**src/rtl/switch_cfg_pkg.sv**
```systemverilog
// ---------------------------------------------------------------------------
// switch_cfg_pkg
// Shared types and constants for the switch memory-config arbiter:
// FSM state encoding, address/data widths, default requester count and
// timeout, and an index-width helper that stays >= 1 for degenerate sizes.
// ---------------------------------------------------------------------------
package switch_cfg_pkg;

    localparam int ADDR_W      = 8;
    localparam int DATA_W      = 8;
    localparam int NUM_REQ_DEF = 4;
    localparam int TIMEOUT_DEF = 16;

    typedef enum logic [1:0] {
        ST_IDLE   = 2'd0,
        ST_ACCESS = 2'd1,
        ST_DONE   = 2'd2
    } state_t;

    // Width of an index into n items; a single item still needs one bit.
    function automatic int idx_width(input int n);
        return (n > 1) ? $clog2(n) : 1;
    endfunction

endpackage

```
**src/rtl/cfg_rr_picker.sv**
```systemverilog
// ---------------------------------------------------------------------------
// cfg_rr_picker
// Combinational round-robin winner search. Scans the request vector starting
// at rr_ptr and moving upward with wrap; the first set bit wins.
//
// Ports:
//   req     in   NUM_REQ  request vector
//   rr_ptr  in   IDX_W    index to start the search from
//   winner  out  IDX_W    index of the winning requester (0 when none)
//   any_req out  1        at least one request is set
// ---------------------------------------------------------------------------
module cfg_rr_picker
    import switch_cfg_pkg::*;
#(
    parameter  int NUM_REQ = NUM_REQ_DEF,
    localparam int IDX_W   = idx_width(NUM_REQ)
) (
    input  logic [NUM_REQ-1:0] req,
    input  logic [IDX_W-1:0]   rr_ptr,
    output logic [IDX_W-1:0]   winner,
    output logic               any_req
);

    int j;

    always_comb begin
        winner  = '0;
        any_req = 1'b0;
        j       = 0;
        for (int i = 0; i < NUM_REQ; i++) begin
            // Rotate the scan origin; rr_ptr is always < NUM_REQ, so one
            // subtraction is enough to wrap.
            j = int'(rr_ptr) + i;
            if (j >= NUM_REQ) j = j - NUM_REQ;
            if (!any_req && req[IDX_W'(j)]) begin
                any_req = 1'b1;
                winner  = IDX_W'(j);
            end
        end
    end

endmodule

```
**src/rtl/switch_cfg_arbiter.sv**
```systemverilog
// ---------------------------------------------------------------------------
// switch_cfg_arbiter
// Arbitrates NUM_REQ configuration requesters onto the single switch
// memory-config port. Three-state FSM: IDLE picks a round-robin winner and
// latches its operands, ACCESS drives the port until mem_ack, DONE pulses
// req_done to the winner and advances the round-robin pointer.
// Every output is registered.
//
// Optional feature macro: SWITCH_CFG_ARB_TIMEOUT_EN
//   defined   -> ACCESS aborts after TIMEOUT_CYC cycles without mem_ack,
//                completing with req_err=1 and req_rd_data=0.
//   undefined -> ACCESS waits for mem_ack forever, req_err is always 0.
//
// Ports:
//   clk, rst_n         clock, async active-low reset
//   req                in   NUM_REQ      access request, held until done
//   req_wr_rd_s        in   NUM_REQ      direction per requester (1=write)
//   req_addr           in   NUM_REQ x 8  address per requester
//   req_wr_data        in   NUM_REQ x 8  write data per requester
//   req_done           out  NUM_REQ      one-cycle completion pulse
//   req_rd_data        out  8            read data, valid with req_done
//   req_err            out  1            timeout abort, valid with req_done
//   busy               out  1            FSM not in IDLE
//   mem_sel_en         out  1            port select, high during ACCESS
//   mem_wr_rd_s        out  1            port direction
//   mem_addr           out  8            port address
//   mem_wr_data        out  8            port write data
//   mem_rd_data        in   8            port read data
//   mem_ack            in   1            port acknowledge
// ---------------------------------------------------------------------------
module switch_cfg_arbiter
    import switch_cfg_pkg::*;
#(
    parameter int NUM_REQ     = NUM_REQ_DEF,
    parameter int TIMEOUT_CYC = TIMEOUT_DEF
) (
    input  logic                           clk,
    input  logic                           rst_n,
    input  logic [NUM_REQ-1:0]             req,
    input  logic [NUM_REQ-1:0]             req_wr_rd_s,
    input  logic [NUM_REQ-1:0][ADDR_W-1:0] req_addr,
    input  logic [NUM_REQ-1:0][DATA_W-1:0] req_wr_data,
    output logic [NUM_REQ-1:0]             req_done,
    output logic [DATA_W-1:0]              req_rd_data,
    output logic                           req_err,
    output logic                           busy,
    output logic                           mem_sel_en,
    output logic                           mem_wr_rd_s,
    output logic [ADDR_W-1:0]              mem_addr,
    output logic [DATA_W-1:0]              mem_wr_data,
    input  logic [DATA_W-1:0]              mem_rd_data,
    input  logic                           mem_ack
);

    localparam int IDX_W = idx_width(NUM_REQ);

    state_t             state, state_nxt;
    logic [IDX_W-1:0]   rr_ptr;
    logic [IDX_W-1:0]   win_q;
    logic [IDX_W-1:0]   pick;
    logic               any_req;
    logic               grant;
    logic               timed_out;

    // Operands captured at grant; later requester changes are ignored.
    logic               op_wr;
    logic [ADDR_W-1:0]  op_addr;
    logic [DATA_W-1:0]  op_data;

    logic               sel_nxt;
    logic               wr_nxt;
    logic [ADDR_W-1:0]  addr_nxt;
    logic [DATA_W-1:0]  data_nxt;
    logic [NUM_REQ-1:0] done_nxt;
    logic [DATA_W-1:0]  rd_nxt;
    logic               err_nxt;

    cfg_rr_picker #(.NUM_REQ(NUM_REQ)) u_picker (
        .req     (req),
        .rr_ptr  (rr_ptr),
        .winner  (pick),
        .any_req (any_req)
    );

`ifdef SWITCH_CFG_ARB_TIMEOUT_EN
    localparam int TO_W = idx_width(TIMEOUT_CYC);
    logic [TO_W-1:0] to_cnt;

    // Counts ACCESS cycles that ended without mem_ack; restarted at grant.
    always_ff @(posedge clk or negedge rst_n) begin
        if (!rst_n) begin
            to_cnt <= '0;
        end else if (grant) begin
            to_cnt <= '0;
        end else if (state == ST_ACCESS) begin
            to_cnt <= to_cnt + 1'b1;
        end
    end

    assign timed_out = (to_cnt == TO_W'(TIMEOUT_CYC - 1));
`else
    logic unused_timeout;
    assign unused_timeout = ^TIMEOUT_CYC;
    assign timed_out      = 1'b0;
`endif

    // Next-state and next-output logic. Outputs are computed one cycle
    // ahead so they can all come straight from flops.
    always_comb begin
        state_nxt = state;
        grant     = 1'b0;
        sel_nxt   = 1'b0;
        wr_nxt    = 1'b0;
        addr_nxt  = '0;
        data_nxt  = '0;
        done_nxt  = '0;
        rd_nxt    = '0;
        err_nxt   = 1'b0;
        case (state)
            ST_IDLE: begin
                if (any_req) begin
                    state_nxt = ST_ACCESS;
                    grant     = 1'b1;
                    sel_nxt   = 1'b1;
                    wr_nxt    = req_wr_rd_s[pick];
                    addr_nxt  = req_addr[pick];
                    data_nxt  = req_wr_data[pick];
                end
            end
            ST_ACCESS: begin
                if (mem_ack) begin
                    state_nxt       = ST_DONE;
                    done_nxt[win_q] = 1'b1;
                    rd_nxt          = op_wr ? '0 : mem_rd_data;
                end else if (timed_out) begin
                    state_nxt       = ST_DONE;
                    done_nxt[win_q] = 1'b1;
                    err_nxt         = 1'b1;
                end else begin
                    sel_nxt  = 1'b1;
                    wr_nxt   = op_wr;
                    addr_nxt = op_addr;
                    data_nxt = op_data;
                end
            end
            ST_DONE: begin
                state_nxt = ST_IDLE;
            end
            default: begin
                state_nxt = ST_IDLE;
            end
        endcase
    end

    always_ff @(posedge clk or negedge rst_n) begin
        if (!rst_n) begin
            state <= ST_IDLE;
        end else begin
            state <= state_nxt;
        end
    end

    always_ff @(posedge clk or negedge rst_n) begin
        if (!rst_n) begin
            rr_ptr  <= '0;
            win_q   <= '0;
            op_wr   <= 1'b0;
            op_addr <= '0;
            op_data <= '0;
        end else begin
            if (grant) begin
                win_q   <= pick;
                op_wr   <= req_wr_rd_s[pick];
                op_addr <= req_addr[pick];
                op_data <= req_wr_data[pick];
            end
            if (state == ST_DONE) begin
                rr_ptr <= (win_q == IDX_W'(NUM_REQ - 1)) ? '0 : win_q + 1'b1;
            end
        end
    end

    always_ff @(posedge clk or negedge rst_n) begin
        if (!rst_n) begin
            mem_sel_en  <= 1'b0;
            mem_wr_rd_s <= 1'b0;
            mem_addr    <= '0;
            mem_wr_data <= '0;
            req_done    <= '0;
            req_rd_data <= '0;
            req_err     <= 1'b0;
            busy        <= 1'b0;
        end else begin
            mem_sel_en  <= sel_nxt;
            mem_wr_rd_s <= wr_nxt;
            mem_addr    <= addr_nxt;
            mem_wr_data <= data_nxt;
            req_done    <= done_nxt;
            req_rd_data <= rd_nxt;
            req_err     <= err_nxt;
            busy        <= (state_nxt != ST_IDLE);
        end
    end

endmodule

```
**config.mk**
```make
export PLATFORM = ihp-sg13g2
export DESIGN_NAME = switch_cfg_arbiter
export DESIGN_NICKNAME = d
export VERILOG_FILES = /design/src/rtl/switch_cfg_pkg.sv /design/src/rtl/cfg_rr_picker.sv /design/src/rtl/switch_cfg_arbiter.sv
export SDC_FILE = /design/constraint.sdc
export NUM_CORES = 1
export LEC_CHECK = 0
export ABC_CLOCK_PERIOD_IN_PS = 3180
export BUFFER_PORTS_ARGS = -buffer_cell sg13g2_buf_2
export CAP_MARGIN = 20
export CORE_ASPECT_RATIO = 1.4
export CORE_MARGIN = 22
export CORE_UTILIZATION = 40
export CTS_CLUSTER_DIAMETER = 30
export CTS_CLUSTER_SIZE = 5
export DETAILED_ROUTE_END_ITERATION = 7
export PLACE_DENSITY = 0.71
export SYNTH_ARGS = -nofsm -noshare
export SYNTH_HDL_FRONTEND = slang
export SYNTH_SLANG_ARGS = --single-unit
```
**constraint.sdc**
```tcl
create_clock -name clk -period 3.18 [get_ports clk]
set_input_delay 0.636 -clock clk [delete_from_list [all_inputs] [get_ports clk]]
set_output_delay 0.636 -clock clk [all_outputs]
set_load 0.02 [all_outputs]
```
Word-level counts from Yosys, hierarchy flattened
Index checks and enable logic that the tools add are counted.

Register bits: 54. Word-level logic and storage cells: 98. Bits of input ports: 83.

Add/subtract/negate cells: 8. Magnitude comparators: 11. Equality and inequality tests: 3. Mux-type cells: 54. Reduce and logical (&&, ||, !) cells: 9.

Operator list (number): $mux W8 (9); $bmux W8 S2 (2); $pmux W8 S2 (2); $mux W2 (11); $mux W1 (19); $lt A2 B4 Y1 const B (4); $bmux W1 S2 (5); $ge A3 B3 Y1 const B (3); $mux W4 (2); $sub A2 B1 Y2 const B (4); $add A2 B2 Y3 const B (2); $lt A2 B3 Y1 const B (2); $eq A2 B2 Y1 const B (2); $logic_and A1 B1 Y1 (4); $pmux W1 S2 (2); $pmux W2 S2 (1); $add A2 B1 Y3 const B (1); $ge A2 B3 Y1 const B (1); $logic_not A1 Y1 (3); $add A2 B1 Y2 const B (1); $demux W1 S2 (1); $eq A2 B1 Y1 const B (1); $ge A2 B1 Y1 const B (1); $logic_not A2 Y1 (1); $reduce_bool A2 Y1 (1).

Logic depth before layout (Yosys ltp)
Gate-level depths: netlist of the first run.

Depth in word-level cells: 19. Depth in mapped cells: 8. Gate-level depth less buffers: 6.

Hierarchy
From an unflattened synthesis of the first run, not the netlist that was laid out.

Cell total of the unflattened synthesis: 180. Area total of the unflattened synthesis: 4653.9 µm².

By module, submodules not included: switch_cfg_arbiter (cells each 166, instances 1, sequential area each 2596.4 µm², area an instance 4517.9 µm²); cfg_rr_picker (cells each 14, instances 1, sequential area each 0.0 µm², area an instance 136.1 µm²).

Least setup slack after synthesis of the first run
OpenSTA, ideal clock, no wires.

Path type: input -> register. From: input port req[3]. To: register mem_wr_data[3]. Required time: 3.059 ns. Path buffers: 2. Stages on the path: 8. Arrival time: 1.447 ns. Setup slack: 1.612 ns. Setup time: 0.121 ns. Cells stage by stage: nand2b_1 -> o21ai_1 -> a221oi_1 -> buf_8 -> buf_8 -> mux2_1 -> a22oi_1 -> nand2_1.

Longest elaborated chain between the ends: 17.

Ends and longest elaborated chain: start: declaration (RTL line switch_cfg_arbiter.sv:39) `input logic [NUM_REQ-1:0] req,`; $bmux W1 S2 (RTL line cfg_rr_picker.sv:35) `if (!any_req && req[IDX_W'(j)]) begin`; $mux W1 (implied by the code) (2 in a row) (RTL line cfg_rr_picker.sv:35); $mux W1 (RTL line cfg_rr_picker.sv:35); $logic_not A1 Y1 (RTL line cfg_rr_picker.sv:35); $logic_and A1 B1 Y1 (RTL line cfg_rr_picker.sv:35); $mux W1 (RTL line cfg_rr_picker.sv:35); $logic_not A1 Y1 (RTL line cfg_rr_picker.sv:35); $logic_and A1 B1 Y1 (RTL line cfg_rr_picker.sv:35); $mux W1 (RTL line cfg_rr_picker.sv:35); $logic_not A1 Y1 (RTL line cfg_rr_picker.sv:35); $logic_and A1 B1 Y1 (RTL line cfg_rr_picker.sv:35); $mux W2 (RTL line cfg_rr_picker.sv:35); $bmux W8 S2 (RTL line switch_cfg_arbiter.sv:127) `data_nxt = req_wr_data[pick];`; $mux W8 (implied by the code) (RTL line switch_cfg_arbiter.sv:127); $mux W8 * (RTL line switch_cfg_arbiter.sv:121) `if (any_req) begin`; $pmux W8 S2 * (RTL line switch_cfg_arbiter.sv:119) `case (state)`; named net data_nxt[3] (RTL line switch_cfg_arbiter.sv:73) `logic [DATA_W-1:0] data_nxt;`; end signal: assignment (RTL line switch_cfg_arbiter.sv:197) `mem_wr_data <= data_nxt;`; end: declaration (RTL line switch_cfg_arbiter.sv:50) `output logic [DATA_W-1:0] mem_wr_data,`.

The timed path passes the listed nets; every way through them passes the cells marked *. The select of a mux whose other input is x is not followed. A chain may end at the register's enable or synchronous reset.

Final worst setup path of the first run
From: input port req[3]. To: register mem_addr[5].

Longest elaborated chain between the ends: 17.

Ends and longest elaborated chain: $bmux W1 S2 (RTL line cfg_rr_picker.sv:35); $mux W1 (implied by the code) (2 in a row) (RTL line cfg_rr_picker.sv:35); $mux W1 (RTL line cfg_rr_picker.sv:35); $logic_not A1 Y1 (RTL line cfg_rr_picker.sv:35); $logic_and A1 B1 Y1 (RTL line cfg_rr_picker.sv:35); $mux W1 (RTL line cfg_rr_picker.sv:35); $logic_not A1 Y1 (RTL line cfg_rr_picker.sv:35); $logic_and A1 B1 Y1 (RTL line cfg_rr_picker.sv:35); $mux W1 (RTL line cfg_rr_picker.sv:35); $logic_not A1 Y1 (RTL line cfg_rr_picker.sv:35); $logic_and A1 B1 Y1 (RTL line cfg_rr_picker.sv:35); $mux W2 (RTL line cfg_rr_picker.sv:35); $bmux W8 S2 (RTL line switch_cfg_arbiter.sv:126) `addr_nxt = req_addr[pick];`; $mux W8 (implied by the code) (RTL line switch_cfg_arbiter.sv:126); $mux W8 * (RTL line switch_cfg_arbiter.sv:121); $pmux W8 S2 * (RTL line switch_cfg_arbiter.sv:119); named net addr_nxt[5] (RTL line switch_cfg_arbiter.sv:72) `logic [ADDR_W-1:0] addr_nxt;`; end signal: assignment (RTL line switch_cfg_arbiter.sv:196) `mem_addr <= addr_nxt;`; end: declaration (RTL line switch_cfg_arbiter.sv:49) `output logic [ADDR_W-1:0] mem_addr,`.

Marked as above.

==> results_dict.tcl, run 1 <==
set metrics [dict create \
    status "completed" \
    final_area_mm2 0.00566 \
    area.growth.synth_to_final_pct 25.7 \
    clkSlewWorstSetupHoldPaths_ns 0.05 \
    peak_supply_drop_mv 2.27 \
    regToRegStartpoint "rr_ptr[1]$_DFFE_PN0P_" \
    leakage_nw 376 \
    worst_pin_slew_ns 0.430 \
    cts_root_buf "buf_4" \
    power.share.clock_pct 10.7 \
    critPathArrivalTime_ns 2.09 \
    core_ar_mm2 0.0111 \
    routedWlPerCell_um 26.4 \
    grt_start_max_net_pins 9 \
    wl_metal3_um 4630 \
    clock_tree.buffer_depth 2 \
    post_cts.repair.setup_buffers 0 \
    layout.nets 450 \
    crit_top_cell "buf_1" \
    drt-total-wl_um 9710 \
    unrepaired_setup_endpoints_after_global_routing "no" \
    finalHoldViolCount 0 \
    remaining_drc_errors 0 \
    detailroute.wirelength.metal4_um 34 \
    die_w_um 134 \
    syn-instance-count 234 \
    max-slew-margin-rel_pct 82.9 \
    clock_latency_ns 0.23 \
    number_of_max_fanout_violations_in_the_final_report 0 \
    synth_area_mm2 0.00450 \
    timing.critical_path.fanout_max 8 \
    synth_top_cell_by_area "dfrbpq_1" \
    critical_path_required_ns 3.30 \
    grt_pass1_wl_um 14300 \
    cp_cell_instances "buf_2 > nand2b_1 > o21ai_1 > a221oi_1 > buf_1 > buf_1 > mux2_1 > a22oi_1 > nand2_1" \
    via_per_inst 5.35 \
    power.switching_fraction_pct 25.2 \
    timing.max_cap.violations 0 \
    critical-path-max-stage-delay_ns 0.35 \
    dr.first_iter.drc_count 66 \
    yosys-top-cells-count "nand2_1, dfrbpq_1, mux2_1, a22oi_1, nor2_1" \
    tritoncts_clock_tree "done" \
    combPwrFrac_pct 30.0 \
    category_of_cells_accounting_for_the_largest_share_of_critical_path_delay "buffers and inverters" \
    launching_instance_or_port_of_the_critical_path "req[3]" \
    worst_path_max_delay_cell "a221oi_1" \
    final_antenna_net_count 0 \
    placement.cell_area_mm2 0.00551 \
    antenna_cells_inserted 0 \
    setup-violations-final 0 \
    first_pass_iters 4 \
    totalNegativeSetupSlack_ns 0 \
    min_from "op_data[2]$_DFFE_PN0P_" \
    achievable-frequency_mhz 507 \
    floorplan.die.height_um 170 \
    grt_util_all_layers_pct 5.94 \
    place_hpwl_um 8270 \
    seq_power_share_pct 59.3 \
    cts_resized 0 \
    initial_core_utilization_pct 40.4 \
    tap-cell-count 0 \
    synth-seq-area-share_pct 57.7 \
    die_area_mm2 0.0227 \
    yosys.cell_types.count 23 \
    metal2_length_um 5050 \
    postSynthNetCount 317 \
    p_int_w 0.00167 \
    core.rowCount 33 \
    final_layout_size_suffix_gt1_share_pct 33.7 \
    grt_remaining_overflow 0 \
    cellPowerDensity_mw_per_mm2 393 \
    critical_path.startpoint_type "input pin" \
    area_contributors_post_synth "dfrbpq_1, mux2_1, nand2_1, a22oi_1, and2_1" \
    finalClockSkew_ns 0.00487 \
    numPortBuffers 113 \
    critical_path.n_buffers_inverters 3 \
    yosys_most_used_dff "dfrbpq_1" \
    numClockSinks 53 \
    timing.setup.critical_path_class "in2reg" \
    via_count_of_the_first_global_routing_pass 2074 \
    cts.hold.buffers_added 0 \
    end_kind "flip-flop" \
    ys_ff_latch 53 \
    cts.htree.levels 3 \
    route.top_layer_used "Metal4" \
    holdCritPathClass "reg2reg" \
    fin_crit_ns 1.97 \
    drv_slew 0 \
    timing.final.crit_share_pct 62.0 \
    via_count 1970 \
    ios 115 \
    syn-mean-instance-area_um2 19.2 \
    cts_inserted_buffers 9 \
    initial_antenna_violation_count 0 \
    gp_routability_congestion 0.611 \
    most_frequent_cell_after_synthesis "nand2_1" \
    yosys_warnings 1 \
    synth_top_area_share_pct 57.7 \
    p_sw_w 0.000560 \
]
## state kept, by name, summed over array words and instances, names as in the netlist, 2 cells and up
name / flops
op_addr: 8
mem_addr: 8
mem_wr_data: 8
req_done: 4
req_rd_data: 8
rr_ptr: 2
win_q: 2
op_data: 8
## area by class of cell
cell class	instances	area [µm²]
flip-flops and latches	53	2600
inverters	4	21.8
multi-input cells	165	1720
fillers	634	5480
clock buffers	9	131
clock inverters	3	16.3
tie cells	1	7.26
repair buffers	133	1170
## power groups by stage
stage | sequential (W) | combinational [W] | clock [W]
after global routing | 0.00134 | 0.000749 | 0.000268
after detailed placement | 0.00133 | 0.000682 | 0
final | 0.00132 | 0.000668 | 0.000239
after floorplan | 0.00138 | 0.000426 | 0
after CTS | 0.00132 | 0.000683 | 0.000247
after global placement | 0.00133 | 0.000671 | 0
## placed cells by master (no fill, tap or decap)
cell type and count:
nor2b_2 1, a21oi_1 1, a221oi_1 2, buf_1 20, and2_1 8, xnor2_1 1
a21o_1 2, inv_1 7, o21ai_1 3, buf_2 113, nand2_1 72, nor3_1 4
a22oi_1 17, nor2b_1 5, nand2_2 1, nand2b_1 5, nor2_1 9, dfrbpq_1 53
buf_4 9, mux2_1 34, tielo 1
## worst paths after layout
path / endpoint / slack (ns) / depth (start not counted)
max: mem_addr[5]$_DFF_PN0_ / 1.21 / 9
min: op_data[2]$_DFFE_PN0P_ / 0.29 / 2
max reg2reg: mem_addr[5]$_DFF_PN0_ / 1.45 / 8
min reg2reg: op_data[2]$_DFFE_PN0P_ / 0.29 / 2
max in group asynchronous: rr_ptr[0]$_DFFE_PN0P_ / 1.83 / 4
min in group asynchronous: op_addr[5]$_DFFE_PN0P_ / 0.61 / 1
## per-layer routing
layer,GRT usage (%),vias up
Metal5,0,-
Metal4,0,0
Metal3,9.62,8
Metal2,14.8,870
Metal1,-,1092
## worst reg2reg max path: cells and delay by family, from the launching register on
kind	cells	stage delay, ns
AOI/OAI and AO/OA	3	0.51
buffers and inverters	2	0.53
DFF	1	0.23
muxes	1	0.21
and+or+nand+nor	2	0.13
## kinds of logic (layout without fill, tap and decap cells)
logic type | after synthesis | in the layout | share of synthesized area, %
and+or+nand+nor | 105 | 105 | 18.0
DFF | 53 | 53 | 57.7
muxes | 34 | 34 | 13.7
AOI/OAI and AO/OA | 25 | 25 | 6.11
buffers and inverters | 15 | 149 | 4.03
other | 1 | 1 | 0.161
xor gates and xnor gates | 1 | 1 | 0.322
## metrics by stage
| step | hold slack [ns] | total power [W] | cells | util [%] | worst slack (ns) |
|---|---|---|---|---|---|
| after floorplan | 0.258 | 0.00181 | 234 | - | 1.61 |
| after global placement | 0.269 | 0.00200 | 356 | 49.5 | 1.00 |
| after detailed placement | 0.276 | 0.00202 | 356 | 49.5 | 0.959 |
| after CTS | 0.287 | 0.00225 | 368 | 50.8 | 1.21 |
| after global routing | 0.299 | 0.00235 | 368 | 50.8 | 1.04 |
| final | 0.288 | 0.00223 | 368 | 50.8 | 1.21 |
No activity file was read; power rests on OpenSTA's default activity.
==> run 2: changes to the inputs <==
Settings changed: ABC_CLOCK_PERIOD_IN_PS 3180 to 1700, PLACE_DENSITY 0.71 to 0.73.
Clock period 3.18 ns to 1.7 ns, I/O delays scaled along.
==> run 2 against run 1 <==
  * Register-to-register slack got worse by 1.2 ns
  * Sequential power increased by 88%
  * Clock skew decreased by 0.0014 ns
  * Die area unchanged
  * Global-route usage increased by 0.23 points
  * Clock-buffer cell count unchanged
  * Design area increased by 0.87%
  * Setup slack got worse by 0.93 ns
  * Critical path type is now reg2reg
  * Highest routed layer unchanged
==> results_dict.tcl, run 2 (synthesized netlist as in run 1, its figures left out) <==
set metrics [dict create \
    post_cts.repair.setup_buffers 0 \
    unrepaired_setup_endpoints_after_global_routing "no" \
    area.growth.synth_to_final_pct 26.8 \
    core.rowCount 33 \
    clock_tree.buffer_depth 2 \
    numPortBuffers 113 \
    end_kind "flip-flop" \
    tap-cell-count 0 \
    place_hpwl_um 8590 \
    status "completed" \
    via_per_inst 5.30 \
    gp_routability_congestion 0.593 \
    antenna_cells_inserted 0 \
    holdCritPathClass "in2reg" \
    cts_inserted_buffers 9 \
    via_count_of_the_first_global_routing_pass 2107 \
    via_count 1984 \
    core_ar_mm2 0.0111 \
    critical-path-max-stage-delay_ns 0.26 \
    highest_count_cells_in_the_layout_ignoring_fill_and_taps "buf_2, nand2_1, dfrbpq_1" \
    cts_resized 0 \
    grt_remaining_overflow 0 \
    cellPowerDensity_mw_per_mm2 736 \
    final_antenna_net_count 0 \
    routedWlPerCell_um 27.1 \
    fin_crit_ns 1.42 \
    grt_pass1_wl_um 14900 \
    peak_supply_drop_mv 4.65 \
    timing.final.crit_share_pct 83.5 \
    numClockSinks 53 \
    timing.critical_path.fanout_max 8 \
    cts_root_buf "buf_4" \
    cp_cell_instances "nand2b_1 > a21oi_1 > a221oi_1 > buf_2 > buf_1 > mux2_1 > a22oi_1 > nand2_1" \
    cts.hold.buffers_added 0 \
    critical_path_required_ns 1.82 \
    die_area_mm2 0.0227 \
    dr.first_iter.drc_count 51 \
    number_of_max_fanout_violations_in_the_final_report 0 \
    totalNegativeSetupSlack_ns 0 \
    worst_path_max_delay_cell "dfrbpq_1" \
    layout.nets 456 \
    initial_core_utilization_pct 40.4 \
    setup-violations-final 0 \
    final_layout_size_suffix_gt1_share_pct 34.0 \
    first_pass_iters 4 \
    cts.htree.levels 3 \
    leakage_nw 374 \
    drt-total-wl_um 10100 \
    timing.setup.critical_path_class "reg2reg" \
    initial_antenna_violation_count 0 \
    critical_path.startpoint_type "flip-flop" \
    remaining_drc_errors 0 \
    worst_pin_slew_ns 0.299 \
    tritoncts_clock_tree "done" \
    grt_start_max_net_pins 9 \
    floorplan.die.height_um 170 \
    clock_latency_ns 0.23 \
    finalClockSkew_ns 0.00345 \
    ios 115 \
    layout_commonest_cell "buf_2" \
    timing.max_cap.violations 0 \
    achievable-frequency_mhz 704 \
    finalHoldViolCount 0 \
    grt_util_all_layers_pct 6.18 \
    finalCoreUtilization_pct 51.3 \
    drv_slew 0 \
    clkSlewWorstSetupHoldPaths_ns 0.05 \
    die_w_um 134 \
    max-slew-margin-rel_pct 88.1 \
    critPathArrivalTime_ns 1.54 \
]
==> run 2: cell count changes in the layout (fill, tap and decap cells not counted) <==
cell	before	now
buf_1	20	23
buf_2	113	116
==> run 2: path summary, 6_finish.rpt <==
check | startpoint | endpoint | slack, ns | cells past startpoint
min | mem_rd_data[2] | req_rd_data[2]$_DFF_PN0_ | 0.25 | 2
min reg2reg | op_data[6]$_DFFE_PN0P_ | mem_wr_data[6]$_DFF_PN0_ | 0.29 | 2
max | rr_ptr[1]$_DFFE_PN0P_ | mem_addr[5]$_DFF_PN0_ | 0.28 | 8
max in group asynchronous | rst_n | busy$_DFF_PN0_ | 0.91 | 3
min in group asynchronous | rst_n | mem_addr[5]$_DFF_PN0_ | 0.34 | 1
max reg2reg | rr_ptr[1]$_DFFE_PN0P_ | mem_addr[5]$_DFF_PN0_ | 0.28 | 8
==> run 2: metal layers <==
layer   GRT usage [%]  vias up  wire [µm]
Metal3           9.92        2       4750
Metal5              0        -          0
Metal2           15.5      874       5370
Metal1              -     1108          -
Metal4              0        0          1
==> run 2: worst max-delay path: cells and delay by family, from the launching register on <==
family | cells | cell delay [ns]
AOI/OAI and AO/OA | 3 | 0.27
buffers and inverters | 2 | 0.40
DFF | 1 | 0.26
muxes | 1 | 0.21
and+or+nand+nor | 2 | 0.18
==> run 2: final cells by class <==
class / count / area [µm²]
tie: 1 / 7.26
clock inverter: 3 / 16.3
fill: 633 / 5430
timing repair buffer: 139 / 1220
clock buffer: 9 / 131
multi-input combinational: 165 / 1720
sequential: 53 / 2600
inverter: 4 / 21.8
==> run 2: power by group <==
group	switching [W]	internal, W
logic	0.000691	0.000594
registers	0.000139	0.00234
clock network	0.000243	0.000200
total	0.00107	0.00313
==> run 2: metrics by stage <==
| step | area, µm² | cells | hold WS [ns] | total power [W] | setup WS, ns |
|---|---|---|---|---|---|
| finish | 5710 | 374 | 0.253 | 0.00420 | 0.280 |
| global route | 5710 | 374 | 0.224 | 0.00443 | 0.164 |
| CTS | 5710 | 374 | 0.242 | 0.00425 | 0.277 |
| detailed placement | 5560 | 362 | 0.277 | 0.00381 | 0.111 |
| global placement | 5560 | 362 | 0.271 | 0.00376 | 0.161 |
| floorplan | 4500 | 234 | 0.258 | 0.00339 | 0.428 |
==> run 3: changes to the inputs <==
Settings changed: ABC_CLOCK_PERIOD_IN_PS 1700 to 1220.
Clock period 1.7 ns to 1.22 ns, I/O delays scaled along.
==> run 3 against run 2 <==
  * Clock power up 41%
  * Largest power group unchanged
  * Fmax increased by 18%
  * Critical path type unchanged
  * Design area is 3.5% higher
  * Via count rose by 2.0%
  * Final cell count rose by 2.4%
  * Flip-flop and latch count unchanged
==> results_dict.tcl, run 3 (synthesized netlist as in run 1, its figures left out) <==
set metrics [dict create \
    status "completed" \
    p_int_w 0.00455 \
    cts_inserted_buffers 9 \
    regToRegSetupSlack_ns 0.02 \
    dr.first_iter.drc_count 75 \
    area.growth.synth_to_final_pct 31.2 \
    initial_antenna_violation_count 0 \
    via_per_inst 5.28 \
    unrepaired_setup_endpoints_after_global_routing "yes" \
    totalNegativeSetupSlack_ns 0 \
    core.rowCount 33 \
    timing.final.crit_share_pct 98.6 \
    worst_pin_slew_ns 0.251 \
    critical-path-max-stage-delay_ns 0.22 \
    tritoncts_clock_tree "done" \
    timing.critical_path.fanout_max 8 \
    end_kind "flip-flop" \
    tap-cell-count 0 \
    finalClockSkew_ns 0.00380 \
    worst_path_max_delay_cell "dfrbpq_2" \
    cts.hold.buffers_added 0 \
    seq_power_share_pct 56.9 \
    metal2_length_um 5200 \
    layout.nets 465 \
    number_of_max_fanout_violations_in_the_final_report 0 \
    seq_area_mm2 0.00260 \
    p_sw_w 0.00152 \
    grt_start_max_net_pins 9 \
    critical_path_required_ns 1.34 \
    timing.setup.critical_path_class "reg2reg" \
    critPathArrivalTime_ns 1.32 \
    timing.max_cap.violations 0 \
    clkSlewWorstSetupHoldPaths_ns 0.05 \
    finalCoreUtilization_pct 53.0 \
    numClockSinks 53 \
    ios 115 \
    antenna_cells_inserted 0 \
    detailroute.wirelength.metal4_um 46 \
    fill_cells 625 \
    grt_remaining_overflow 0 \
    combPwrFrac_pct 32.8 \
    gp_routability_congestion 0.602 \
    drt-total-wl_um 10100 \
    core_ar_mm2 0.0111 \
    setup-violations-final 0 \
    achievable-frequency_mhz 831 \
    power.share.clock_pct 10.3 \
    fin_crit_ns 1.20 \
    routedWlPerCell_um 26.3 \
    holdCritPathClass "in2reg" \
    numPortBuffers 113 \
    max-slew-margin-rel_pct 90.0 \
    layout_commonest_cell "buf_2" \
    finalHoldViolCount 0 \
    first_pass_iters 4 \
    leakage_nw 366 \
    clock_latency_ns 0.23 \
    grt_pass1_wl_um 14900 \
    final_antenna_net_count 0 \
    wl_metal3_um 4820 \
    area_of_the_multi_input_gates_mm2 0.00173 \
    drv_slew 0 \
    via_count_of_the_first_global_routing_pass 2200 \
    initial_core_utilization_pct 40.4 \
    die_w_um 134 \
    total_power_w 0.00607 \
    critical_path.startpoint_type "flip-flop" \
    cts_root_buf "buf_4" \
    die_area_mm2 0.0227 \
    cp_cell_instances "nand2b_1 > a21oi_1 > a221oi_1 > buf_4 > buf_8 > mux2_1 > a22oi_1 > nand2_1" \
    place_hpwl_um 8500 \
    cellPowerDensity_mw_per_mm2 1030 \
    clock_tree.buffer_depth 2 \
    grt_util_all_layers_pct 6.22 \
    cts.htree.levels 3 \
    power.switching_fraction_pct 25.1 \
    remaining_drc_errors 0 \
    peak_supply_drop_mv 14.8 \
    final_layout_size_suffix_gt1_share_pct 37.6 \
    floorplan.die.height_um 170 \
    highest_count_cells_in_the_layout_ignoring_fill_and_taps "buf_2, nand2_1, dfrbpq_1" \
    via_count 2023 \
]
[run 3: changes by cell type in the layout (fill, tap and decap cells not counted)]
cell and delta:
nor2_2 +1, buf_1 -4, nor2_1 -1, dfrbpq_1 -2, buf_2 +5, buf_8 +6, dfrbpq_2 +2, nor2b_2 +1
buf_4 +2, nor2b_1 -1
[run 3: power groups by stage]
stage	Sequential, W	Clock, W	Combinational (W)
global route	0.00350	0.000705	0.00219
finish	0.00345	0.000626	0.00199
CTS	0.00345	0.000642	0.00201
floorplan	0.00361	0	0.00111
global placement	0.00347	0	0.00187
detailed placement	0.00348	0	0.00190
[run 3: path summary, 6_finish.rpt]
check	from	end	cells after the start
min reg2reg	state[1]$_DFF_PN0_	busy$_DFF_PN0_	1
max reg2reg	rr_ptr[1]$_DFFE_PN0P_	mem_addr[4]$_DFF_PN0_	8
max	rr_ptr[1]$_DFFE_PN0P_	mem_addr[4]$_DFF_PN0_	8
min	mem_rd_data[1]	req_rd_data[1]$_DFF_PN0_	2
max in group asynchronous	rst_n	req_done[2]$_DFF_PN0_	3
min in group asynchronous	rst_n	op_addr[7]$_DFFE_PN0P_	1
[run 3: per-layer routing]
layer | vias to the layer above | GRT usage, % | part of all wire, %
Metal3 | 18 | 10.3 | 48
Metal2 | 876 | 15.1 | 52
Metal4 | 4 | 0 | 0.46
Metal1 | 1125 | - | -
Metal5 | - | 0 | 0.11
[run 3: layout make-up]
type | instances | share of cell area, %
Sequential cell | 53 | 44.0
Clock inverter | 3 | 0.276
Multi-Input combinational cell | 165 | 29.2
Clock buffer | 9 | 2.21
Tie cell | 1 | 0.123
Inverter | 4 | 0.369
Timing Repair Buffer | 148 | 23.8
[run 3: per-stage QoR]
stage               hold slack (ns)  setup slack, ns  instances  area [µm²]
global placement              0.269           -0.131        369        5660
finish                        0.154           0.0166        383        5910
global route                  0.123          -0.0903        383        5910
floorplan                     0.258           0.0437        234        4500
detailed placement            0.275           -0.157        369        5660
CTS                           0.145          -0.0160        382        5890
[run 3: repair_timing]
| item | CTS | global route |
|---|---|---|
| gates resized for setup | 11 | 2 |
| setup endpoints to repair | 34 | 34 |
| endpoints found under the hold margin | 0 | 0 |
| pin swaps | 5 | 13 |
| setup buffers | 1 | 1 |
[run 3: worst max-delay path, delay by kind of cell, from the launching register on]
family / cells / cell delay, ns
buf+inv: 2 / 0.27
compound gates: 3 / 0.26
flops: 1 / 0.22
simple gates: 2 / 0.16
mux: 1 / 0.16
